--- config.mk ---
export PLATFORM = ihp-sg13g2
export DESIGN_NAME = operand_entry
export DESIGN_NICKNAME = d
export VERILOG_FILES = /design/src/rtl/operand_pkg.sv /design/src/rtl/btn_debounce.sv /design/src/rtl/operand_entry.sv
export SDC_FILE = /design/constraint.sdc
export NUM_CORES = 1
export LEC_CHECK = 0
export ABC_CLOCK_PERIOD_IN_PS = 1500
export BUFFER_PORTS_ARGS = -buffer_cell sg13g2_buf_2
export CAP_MARGIN = 20
export CORE_ASPECT_RATIO = 0.5
export CORE_MARGIN = 25
export CORE_UTILIZATION = 46
export DETAILED_ROUTE_END_ITERATION = 16
export HOLD_SLACK_MARGIN = 0.12
export PLACE_DENSITY = 0.71
export SETUP_SLACK_MARGIN = 0.1
export SYNTH_ARGS = -nofsm -noshare
export SYNTH_HDL_FRONTEND = slang
export SYNTH_HIERARCHICAL = 1
export SYNTH_SLANG_ARGS = --single-unit
--- constraint.sdc ---
create_clock -name clk_in -period 1.5 [get_ports clk_in]
set_input_delay 0.45 -clock clk_in [delete_from_list [all_inputs] [get_ports clk_in]]
set_output_delay 0.45 -clock clk_in [all_outputs]
set_load 0.01 [all_outputs]
--- src/rtl/operand_pkg.sv ---
// Shared definitions for the operand entry stage and the add/subtract display stage.
// Holds the entry-state encoding, default operand width and op codes.
package operand_pkg;

    localparam int unsigned DATA_W_DEFAULT = 4;

    localparam logic OP_ADD = 1'b0;
    localparam logic OP_SUB = 1'b1;

    typedef enum logic [1:0] {
        S_A    = 2'd0,
        S_B    = 2'd1,
        S_OP   = 2'd2,
        S_SHOW = 2'd3
    } state_t;

    // Entry order is A -> B -> OP -> SHOW, then back to A.
    function automatic state_t next_step(input state_t s);
        state_t n;
        case (s)
            S_A:     n = S_B;
            S_B:     n = S_OP;
            S_OP:    n = S_SHOW;
            default: n = S_A;
        endcase
        return n;
    endfunction

endpackage

--- src/rtl/btn_debounce.sv ---
// Two-flop synchroniser plus counter debounce for one pushbutton.
// Emits a single-cycle press pulse on each accepted rising level.
module btn_debounce #(
    parameter int unsigned DEBOUNCE_CYCLES = 250000
) (
    input  logic clk_in,
    input  logic rst,
    input  logic btn_raw,
    output logic level,
    output logic press
);

    localparam int unsigned CNT_W = $clog2(DEBOUNCE_CYCLES);
    localparam logic [CNT_W-1:0] CNT_LAST = CNT_W'(DEBOUNCE_CYCLES - 1);

    logic             sync1;
    logic             sync2;
    logic             stable;
    logic             stable_d;
    logic [CNT_W-1:0] cnt;

    always_ff @(posedge clk_in) begin
        if (rst) begin
            sync1    <= 1'b0;
            sync2    <= 1'b0;
            stable   <= 1'b0;
            stable_d <= 1'b0;
            cnt      <= '0;
        end else begin
            sync1    <= btn_raw;
            sync2    <= sync1;
            stable_d <= stable;
            // Any sample agreeing with the accepted level restarts the count.
            if (sync2 == stable) begin
                cnt <= '0;
            end else if (cnt == CNT_LAST) begin
                stable <= ~stable;
                cnt    <= '0;
            end else begin
                cnt <= cnt + CNT_W'(1);
            end
        end
    end

    assign level = stable;
    assign press = stable & ~stable_d;

endmodule

--- src/rtl/operand_entry.sv ---
// Collects operand A, operand B and the op select from switches and two buttons,
// presenting them as registered values to the add/subtract display stage.
module operand_entry
    import operand_pkg::*;
#(
    parameter int unsigned DATA_W          = DATA_W_DEFAULT,
    parameter int unsigned DEBOUNCE_CYCLES = 250000
) (
    input  logic              clk_in,
    input  logic              rst,
    input  logic [DATA_W-1:0] sw,
    input  logic              btn_enter,
    input  logic              btn_clear,
    output logic [DATA_W-1:0] out_a,
    output logic [DATA_W-1:0] out_b,
    output logic              out_op,
    output logic [1:0]        step,
    output logic              show_valid
);

    logic   enter_press;
    logic   clear_press;
    logic   enter_level;
    logic   clear_level;
    logic   unused_levels;
    state_t state;

    btn_debounce #(
        .DEBOUNCE_CYCLES(DEBOUNCE_CYCLES)
    ) u_enter (
        .clk_in (clk_in),
        .rst    (rst),
        .btn_raw(btn_enter),
        .level  (enter_level),
        .press  (enter_press)
    );

    btn_debounce #(
        .DEBOUNCE_CYCLES(DEBOUNCE_CYCLES)
    ) u_clear (
        .clk_in (clk_in),
        .rst    (rst),
        .btn_raw(btn_clear),
        .level  (clear_level),
        .press  (clear_press)
    );

    assign unused_levels = &{1'b0, enter_level, clear_level};

    always_ff @(posedge clk_in) begin
        if (rst) begin
            state      <= S_A;
            out_a      <= '0;
            out_b      <= '0;
            out_op     <= OP_ADD;
            show_valid <= 1'b0;
        end else if (clear_press) begin
            // Clear outranks a coincident enter; the enter is dropped.
            state      <= S_A;
            out_a      <= '0;
            out_b      <= '0;
            out_op     <= OP_ADD;
            show_valid <= 1'b0;
        end else if (enter_press) begin
            case (state)
                S_A:     out_a  <= sw;
                S_B:     out_b  <= sw;
                S_OP:    out_op <= sw[0];
                default: ;
            endcase
            state      <= next_step(state);
            show_valid <= (state == S_OP);
        end
    end

    assign step = state;

endmodule

==> results of run 1 <==
[synthesized netlist by cell type]
cell and count:
dfrbpq_1 56, xnor2_1 27, nor3_2 21, nor2_1 19, inv_1 16, and2_1 12
nor3_1 12, nor4_1 12, nand2_1 11, nand3_1 11, mux2_1 10, nor2b_1 10
nand4_1 8, buf_1 7, o21ai_1 6, xor2_1 6, nor4_2 4, or4_1 4
buf_8 3, tiehi 3, a21oi_1 2, buf_4 2, nand2b_1 2, nand3b_1 2
nor2_2 1, or2_2 1
[metal layers]
metal	vias to the layer above	wire length, um	GRT usage
Metal3	15	2950	0.0624
Metal2	835	3910	0.106
Metal1	1095	-	-
Metal4	0	91	0.000535
Metal5	-	0	0
[worst max-delay path: cells and delay by family, from the launching register on]
kind          cells  cell delay (ps)
simple gates      3              440
flops             1              230
buf+inv           3              370
xor+xnor          1              130
[logic make-up (layout without fill, tap and decap cells)]
group | after synthesis | count (layout) | share of synthesized area
and+or+nand+nor | 130 | 130 | 0.272
DFF | 56 | 56 | 0.534
xor gates and xnor gates | 33 | 33 | 0.0933
buffers and inverters | 28 | 68 | 0.0463
muxes | 10 | 10 | 0.0353
AOI/OAI and AO/OA | 8 | 8 | 0.0141
other | 3 | 56 | 0.00424
[state kept, by name, summed over array words and instances, names as in the netlist]
register          flops
u_enter/sync1         1
u_clear/sync2         1
u_clear/cnt          18
u_clear/sync1         1
u_enter/sync2         1
u_clear/level         1
show_valid            1
step                  2
u_enter/stable_d      1
u_clear/stable_d      1
out_a                 4
out_op                1
u_enter/level         1
u_enter/cnt          18
out_b                 4
[cell type report]
class | count | area [sq um]
fillers | 576 | 4760
clock buffers | 9 | 212
tie cells | 56 | 406
inverters | 16 | 87.1
flip-flops and latches | 56 | 2740
repair buffers | 43 | 350
multi-input cells | 181 | 2130
[power breakdown]
part | total, mW | switching, mW | internal, mW
clock network | 0.777 | 0.336 | 0.441
registers | 2.03 | 0.00220 | 2.03
logic | 0.0494 | 0.0339 | 0.0155
[final timing paths]
check                                       end  cells after the start
worst max-delay path            u_enter/cnt[10]                      7
worst min-delay path              u_enter/sync2                      1
worst max register to register  u_enter/cnt[10]                      7
worst min register to register    u_enter/sync2                      1
[stage by stage]
stage	area (sq um)	utilization	total power, mW	setup slack, ps
6_report	5930	0.555	2.86	196
5_1_grt	5930	0.555	2.95	76.0
4_1_cts	5900	0.552	2.88	137
3_5_place_dp	5680	0.532	2.10	175
3_3_place_gp	5680	0.532	2.09	248
2_1_floorplan	5520	-	2.08	383
==> flow_summary_export.csv, run 1 <==
group,metric,value,unit
layout,finish.net_count,371,
floorplanning,core_area,10700,sq um
sta,fin_crit,1300,ps
cts,cts_buffers,9,
sta,holdWs,258,ps
pwr,ir_drop,13.0,mV
pwr,p_leak,323,nW
detailed_routing,drt_iter0_markers,114,
layout,syn2layout_area_growth,15.5,%
setup_path,critPathSlowestCell,"dfrbpq_1",
sta,timing.final.crit_share,0.870,
detailed_routing,wire_per_inst,19.3,um
floorplanning,initial_core_util,0.480,
global_route,grt_max_degree,9,
run,cap_violations,0,
setup_path,slowest_delay,230,ps
setup_path,crit_top_cell,"buf_1",
sta,fmax,767,MHz
layout,mostFrequentLayoutCells,"dfrbpq_1 (56), tiehi (56), xnor2_1 (27), buf_1 (22)",
layout,diodes,0,
global_route,grt_pass1_wl,12000,um
yosys,synthCells,268,
setup_path,reg2reg_setup_slack,200,ps
setup_path,arrival,1350,ps
global_route,antenna_found_initial,0,
global_route,grt_overflow,0,
setup_path,start_kind,"flop",
cts,cts_resized,0,
detailed_routing,vias,1945,
yosys,synth_top_area_cell,"dfrbpq_1",
layout,drive_gt1_frac,0.158,
cts,clk_latency,180,ps
sta,setup_tns,0,ps
setup_path,r2r_start,"u_enter/cnt[0]",
yosys,synth_cell_types,26,
cts,ctsHoldBuffers,0,
sta,final_hold_viol_count,0,
yosys,ys_seq_area_frac,0.534,
sta,rsz0062_at_grt,"no",
sta,tightest_slew,246,ps
placement,io_buffers,19,
detailed_routing,wl,6950,um
detailed_routing,route.detailed.drc,0,
yosys,yosys.area.top_type_share,0.534,
setup_path,crit_chain,"nand4_1 > buf_2 > buf_1 > buf_1 > nor4_1 > xnor2_1 > nor3_2",
floorplanning,die_h,125,um
detailed_routing,detail-route-antenna-nets,0,
global_route,grt.total_usage,0.0410,
placement,gp_congestion,0.515,
cts,root_buffer,"buf_8",
pwr,powerDensity,482,nW/um^2
cts,cts.sinks,56,
sta,fin_skew,2.62,ps
floorplanning,rows,19,
cts,cts_setup_buffers,0,
setup_path,cp-startpoint,"u_enter/cnt[0]",
floorplanning,io_pins,20,
cts,htree_num_levels,3,
sta,setup-violations-final,0,
floorplanning,tapCellCount,0,
setup_path,path_class,"flop to flop",
setup_path,cp.required,1540,ps
yosys,synth_seq_cells,56,
setup_path,end_kind,"flop",
placement,placed_cells,348,
yosys,synth_area_leaders,"dfrbpq_1 (53%), xnor2_1 (7.6%), nor3_2 (6.7%)",
yosys,yosys_warnings,5,
sta,drv_fanout,0,
placement,dpl.hpwl,5400,um
yosys,avgSynthCellArea,19.2,sq um
worst_hold_path,hp-class,"flop to flop",
worst_hold_path,worstHoldStart,"u_enter/sync1",
floorplanning,fp.dieW,199,um
run_status,status,"finished, final reports clean",
setup_path,path_max_fanout,6,
layout,stdcell_count,361,
cts,cts_buffer_depth,2,
detailed_routing,viasPerCell,5.39,
cts,clk_pin_slew,30,ps
floorplanning,dieArea,24900,sq um
sta,report.final.slew_viol_count,0,
detailed_routing,firstDrtPassIters,4,
cts,tritoncts,"done",
yosys,synthesis.area,5130,sq um
sta,slew_headroom,0.902,
global_route,grt_pass1_vias,1998,
(Power assumes the default switching activity.)
==> inputs of run 2 (changes only) <==
REMOVE_ABC_BUFFERS = 1   (was not set)
==> flow_summary_export.csv, run 2 (synthesis results as in run 1) <==
group,metric,value,unit
sta,report.final.slew_viol_count,0,
setup_path,reg2reg_setup_slack,270,ps
sta,tightest_slew,342,ps
floorplanning,initial_core_util,0.480,
floorplanning,die_h,125,um
detailed_routing,route.detailed.drc,0,
setup_path,path_class,"flop to flop",
pwr,powerDensity,480,nW/um^2
floorplanning,io_pins,20,
layout,finish.net_count,372,
sta,timing.final.crit_share,0.819,
setup_path,start_kind,"flop",
setup_path,r2r_start,"u_clear/cnt[0]",
worst_hold_path,worstHoldStart,"u_clear/sync1",
cts,cts.sinks,56,
detailed_routing,dr_wl_metal4,41,um
detailed_routing,wl,6940,um
detailed_routing,detail-route-antenna-nets,0,
global_route,grt_pass1_wl,11900,um
sta,setup_ws,272,ps
detailed_routing,wl_metal2,4130,um
detailed_routing,drt_iter0_markers,52,
layout,diodes,0,
global_route,antenna_found_initial,0,
setup_path,path_max_fanout,5,
cts,clk_latency,180,ps
detailed_routing,viasPerCell,5.32,
sta,rsz0062_at_grt,"no",
sta,slew_headroom,0.864,
detailed_routing,top_layer,"Metal4",
global_route,grt.total_usage,0.0404,
floorplanning,rows,19,
cts,tritoncts,"done",
detailed_routing,firstDrtPassIters,4,
detailed_routing,wire_per_inst,19.2,um
pwr,power.total,2.85,mW
placement,pre_cts_ws,191,ps
run_status,status,"finished, final reports clean",
global_route,grt_max_degree,9,
layout,drive_gt1_frac,0.160,
placement,io_buffers,19,
setup_path,cp.required,1530,ps
sta,final_hold_viol_count,0,
layout,stdcell_count,362,
sta,fmax,814,MHz
setup_path,r2r_cells,5,
detailed_routing,vias,1926,
layout,mostFrequentLayoutCells,"dfrbpq_1 (56), tiehi (56), xnor2_1 (27), buf_1 (22), nor3_2 (21)",
floorplanning,tapCellCount,0,
sta,setup-violations-final,0,
worst_hold_path,hold_end,"u_clear/sync2",
cts,htree_num_levels,3,
layout,fillCellCount,577,
setup_path,cp-startpoint,"u_clear/cnt[0]",
worst_hold_path,min_path_cells,1,
cts,clk_pin_slew,30,ps
pwr,ir_drop,6.14,mV
cts,cts_buffer_depth,2,
placement,gp_congestion,0.477,
placement,dpl.hpwl,5470,um
worst_hold_path,hp-class,"flop to flop",
setup_path,arrival,1260,ps
layout,largestRegisters,"u_clear/cnt: 18 flops, u_enter/cnt: 18 flops",
sta,drv_fanout,0,
sta,fin_skew,2.66,ps
global_route,grt_overflow,0,
sta,fin_crit,1230,ps
cts,cts_buffers,9,
layout,syn2layout_area_growth,15.9,%
run,cap_violations,0,
placement,placed_cells,351,
setup_path,end_kind,"flop",
detailed_routing,wl_metal3,2770,um
cts,root_buffer,"buf_8",
floorplanning,core_area,10700,sq um
global_route,grt_pass1_vias,1989,
setup_path,reg2reg_to,"u_clear/cnt[17]",
floorplanning,dieArea,24900,sq um
pwr,p_leak,320,nW
floorplanning,fp.dieW,199,um
==> run 2: critical path, cell delays in order, from the launching register on <==
cell,delay [ps]
dfrbpq_1,230
nand4_1,140
buf_4,110
nor4_2,250
mux2_1,220
nor4_1,140
==> run 2: what timing repair did <==
action,CTS,global route
resized for setup,0,0
hold buffers,0,0
setup endpoints to repair,0,2
setup buffers,0,2
==> run 2: area by class of cell <==
| type | count | area, sq um | share of cell area |
|---|---|---|---|
| Inverter | 16 | 87.1 | 0.0146 |
| Tie cell | 56 | 406 | 0.0683 |
| Multi-Input combinational cell | 181 | 2130 | 0.358 |
| Clock buffer | 9 | 212 | 0.0357 |
| Sequential cell | 56 | 2740 | 0.461 |
| Timing Repair Buffer | 44 | 370 | 0.0622 |
==> run 2: worst max path at each step <==
stage | slack [ps] | cells past startpoint | end
after global placement | 250 | 4 | u_enter/cnt[5]
after CTS | 180 | 4 | u_clear/cnt[17]
after detailed placement | 190 | 4 | u_enter/cnt[4]
after global routing | 180 | 5 | u_enter/cnt[17]
after floorplan | -210 | 3 | u_clear/level
final | 270 | 5 | u_clear/cnt[17]
==> run 2: where the power goes <==
part,switching (mW),internal [mW]
Combinational,0.0337,0.0159
Clock,0.333,0.441
Sequential,0.00226,2.03
==> run 2: metal layers <==
layer / up-vias / track usage
Metal1: 1093 / -
Metal2: 820 / 0.107
Metal3: 13 / 0.0602
Metal4: 0 / 0
Metal5: - / 0
==> run 2: metrics by stage <==
stage | utilization | cell area, sq um | hold WS, ps | TNS [ps]
floorplan | - | 5370 | 243 | -2770
global placement | 0.534 | 5710 | 249 | 0
CTS | 0.554 | 5920 | 262 | 0
finish | 0.557 | 5950 | 260 | 0
detailed placement | 0.534 | 5710 | 254 | 0
global route | 0.557 | 5950 | 271 | 0
==> inputs of run 3 (changes only) <==
ABC_AREA = 1   (was not set)
ABC_CLOCK_PERIOD_IN_PS = 1050   (was 1500)
PLACE_DENSITY = 0.74   (was 0.71)
clock period = 1.05 ns   (was 1.5 ns; I/O delays follow)
==> flow_summary_export.csv, run 3 <==
group,metric,value,unit
setup_path,crit_chain,"nand2_2 > nor3_2 > nand4_1 > nor3_2 > nand4_1 > nor3_2 > nand3_1 > nand2b_2 > nor2b_2",
layout,final_common_cell,"tiehi",
floorplanning,die_h,122,um
global_route,use_metal4,0,
setup_path,arrival,1440,ps
floorplanning,initial_core_util,0.487,
setup_path,path_max_fanout,4,
yosys,synth_top_area_cell,"dfrbpq_1",
sta,fin_skew,1.38,ps
setup_path,reg2reg_setup_slack,-340,ps
sta,fin_crit,1390,ps
detailed_routing,firstDrtPassIters,4,
run_status,status,"complete, but fails checks",
setup_path,cp.required,1100,ps
floorplanning,tapCellCount,0,
setup_path,critPathSlowestCell,"dfrbpq_1",
global_route,grt.total_usage,0.0449,
setup_path,end_kind,"flop",
setup_path,start_kind,"flop",
detailed_routing,wl_metal3,2710,um
detailed_routing,vias,2222,
global_route,grt_pass1_vias,2140,
global_route,grt_overflow,0,
cts,cts_buffer_depth,2,
floorplanning,io_pins,20,
yosys,yosys_warnings,5,
sta,setup-violations-final,28,
sta,final_hold_viol_count,0,
setup_path,slowest_delay,190,ps
global_route,antenna_found_initial,0,
yosys,synth_commonest_cells,"nor2_1 (63), dfrbpq_1 (56), inv_1 (41)",
sta,tightest_slew,200,ps
cts,cts.sinks,56,
setup_path,crit_top_cell,"nor3_2",
pwr,ir_drop,7.99,mV
sta,timing.final.crit_share,1.33,
run_status,failed_checks,"negative setup slack",
global_route,top_usage_layer,"Metal2",
yosys,yosys.area.top_type_share,0.579,
cts,clk_latency,170,ps
global_route,grt_util_metal2,0.131,
detailed_routing,dr_wl_metal4,266,um
floorplanning,dieArea,23600,sq um
placement,dpl.hpwl,5530,um
layout,mostFrequentLayoutCells,"tiehi (56), dfrbpq_1 (50), nor2_1 (45), buf_2 (43), buf_1 (41)",
detailed_routing,viasPerCell,4.98,
setup_path,cp_top_family,"simple AND/OR/NAND/NOR gates",
layout,drive_gt1_frac,0.359,
setup_path,crit_buf_inv,0,
global_route,grt_max_degree,9,
sta,report.final.slew_viol_count,0,
detailed_routing,detail-route-antenna-nets,0,
sta,setup_tns,-4100,ps
placement,gp_congestion,0.458,
yosys,avgSynthCellArea,16.1,sq um
detailed_routing,drt_iter0_markers,175,
cts,clk_pin_slew,30,ps
yosys,synth_cell_types,22,
sta,slew_headroom,0.920,
detailed_routing,wire_per_inst,18.0,um
placement,io_buffers,19,
global_route,grt_use_metal3,0.0585,
setup_path,path_class,"flop to flop",
cts,tritoncts,"done",
yosys,synth_area_leaders,"dfrbpq_1 (58%), nor2_1 (9.6%), nor3_1 (5.7%)",
cts,ctsHoldBuffers,0,
run,cap_violations,0,
cts,htree_num_levels,3,
placement,pre_cts_ws,-321,ps
layout,fillCellCount,473,
yosys,synthCells,294,
sta,drv_fanout,0,
cts,root_buffer,"buf_8",
floorplanning,fp.dieW,194,um
cts,cts_buffers,9,
sta,fmax,718,MHz
sta,setup_ws,-342,ps
yosys,synth-main-ff-cell,"dfrbpq_1",
layout,largestRegisters,"u_clear/cnt: 18 flops, u_enter/cnt: 18 flops",
layout,finish.net_count,456,
yosys,synth_seq_cells,56,
pwr,p_leak,236,nW
yosys,ys_seq_area_frac,0.579,
pwr,powerDensity,624,nW/um^2
detailed_routing,wl,8040,um
sta,rsz0062_at_grt,"yes",
detailed_routing,wl_metal2,5060,um
layout,diodes,0,
global_route,grt_pass1_wl,12400,um
floorplanning,rows,18,
layout,postLayoutCellArea,6550,sq um
placement,placed_cell_area,5670,sq um
floorplanning,core_area,9730,sq um
yosys,synthesis.area,4740,sq um
worst_hold_path,hp-class,"flop to flop",
detailed_routing,route.detailed.drc,0,
layout,syn2layout_area_growth,38.2,%
yosys,yosysMostFrequentCell,"nor2_1",
==> run 3: cell count changes after synthesis, moves of 13 or more <==
cell / change
xnor2_1: -25
nand2_1: +18
inv_1: +25
nor2_1: +44
nor3_1: +18
nor3_2: -13
==> run 3: per-stage QoR <==
stage          hold slack, ps  utilization  total power [mW]  cells
2_1_floorplan             243            -              2.97    344
3_3_place_gp              249        0.583              2.99    416
3_5_place_dp              255        0.583              3.00    416
4_1_cts                   263        0.633              4.11    433
5_1_grt                   273        0.673              4.20    446
6_report                  263        0.673              4.09    446
==> run 3: final cells by class <==
class	count	area, sq um	area share
timing repair buffer	93	891	0.136
clock buffer	9	212	0.0324
multi-input combinational	190	2030	0.310
inverter	42	256	0.0391
tie	56	406	0.0621
sequential	56	2750	0.421
==> run 3: cells by family (layout without fill, tap and decap cells) <==
family / count (synthesis) / in the layout / share of synthesized area
other: 3 / 56 / 0.00459
flip-flops: 56 / 56 / 0.579
AO/OA/AOI/OAI: 3 / 3 / 0.00574
AND/OR/NAND/NOR: 185 / 185 / 0.347
buffers and inverters: 45 / 144 / 0.0574
XOR/XNOR: 2 / 2 / 0.00613
==> run 3: power by group <==
group	total [mW]	switching (mW)	internal, mW
logic	0.0882	0.0564	0.0318
clock network	1.10	0.467	0.630
registers	2.90	0.00252	2.90
total	4.09	0.526	3.56
==> run 3: what timing repair did <==
item | CTS | global route
pin swaps | 10 | 15
endpoints found under the setup margin | 45 | 45
setup buffers | 8 | 13
resized for setup | 41 | 63
==> run 3: final timing paths <==
kind	from	endpoint	cells after the start
setup / recovery	u_enter/cnt[1]	u_enter/cnt[17]	9
hold / removal	u_enter/sync1	u_enter/sync2	1
setup reg to reg	u_enter/cnt[1]	u_enter/cnt[17]	9
hold reg to reg	u_enter/sync1	u_enter/sync2	1
==> run 3: routing by layer <==
metal,vias up,part of all wire
Metal4,0,0.033
Metal5,-,0
Metal2,942,0.63
Metal3,56,0.34
Metal1,1224,-
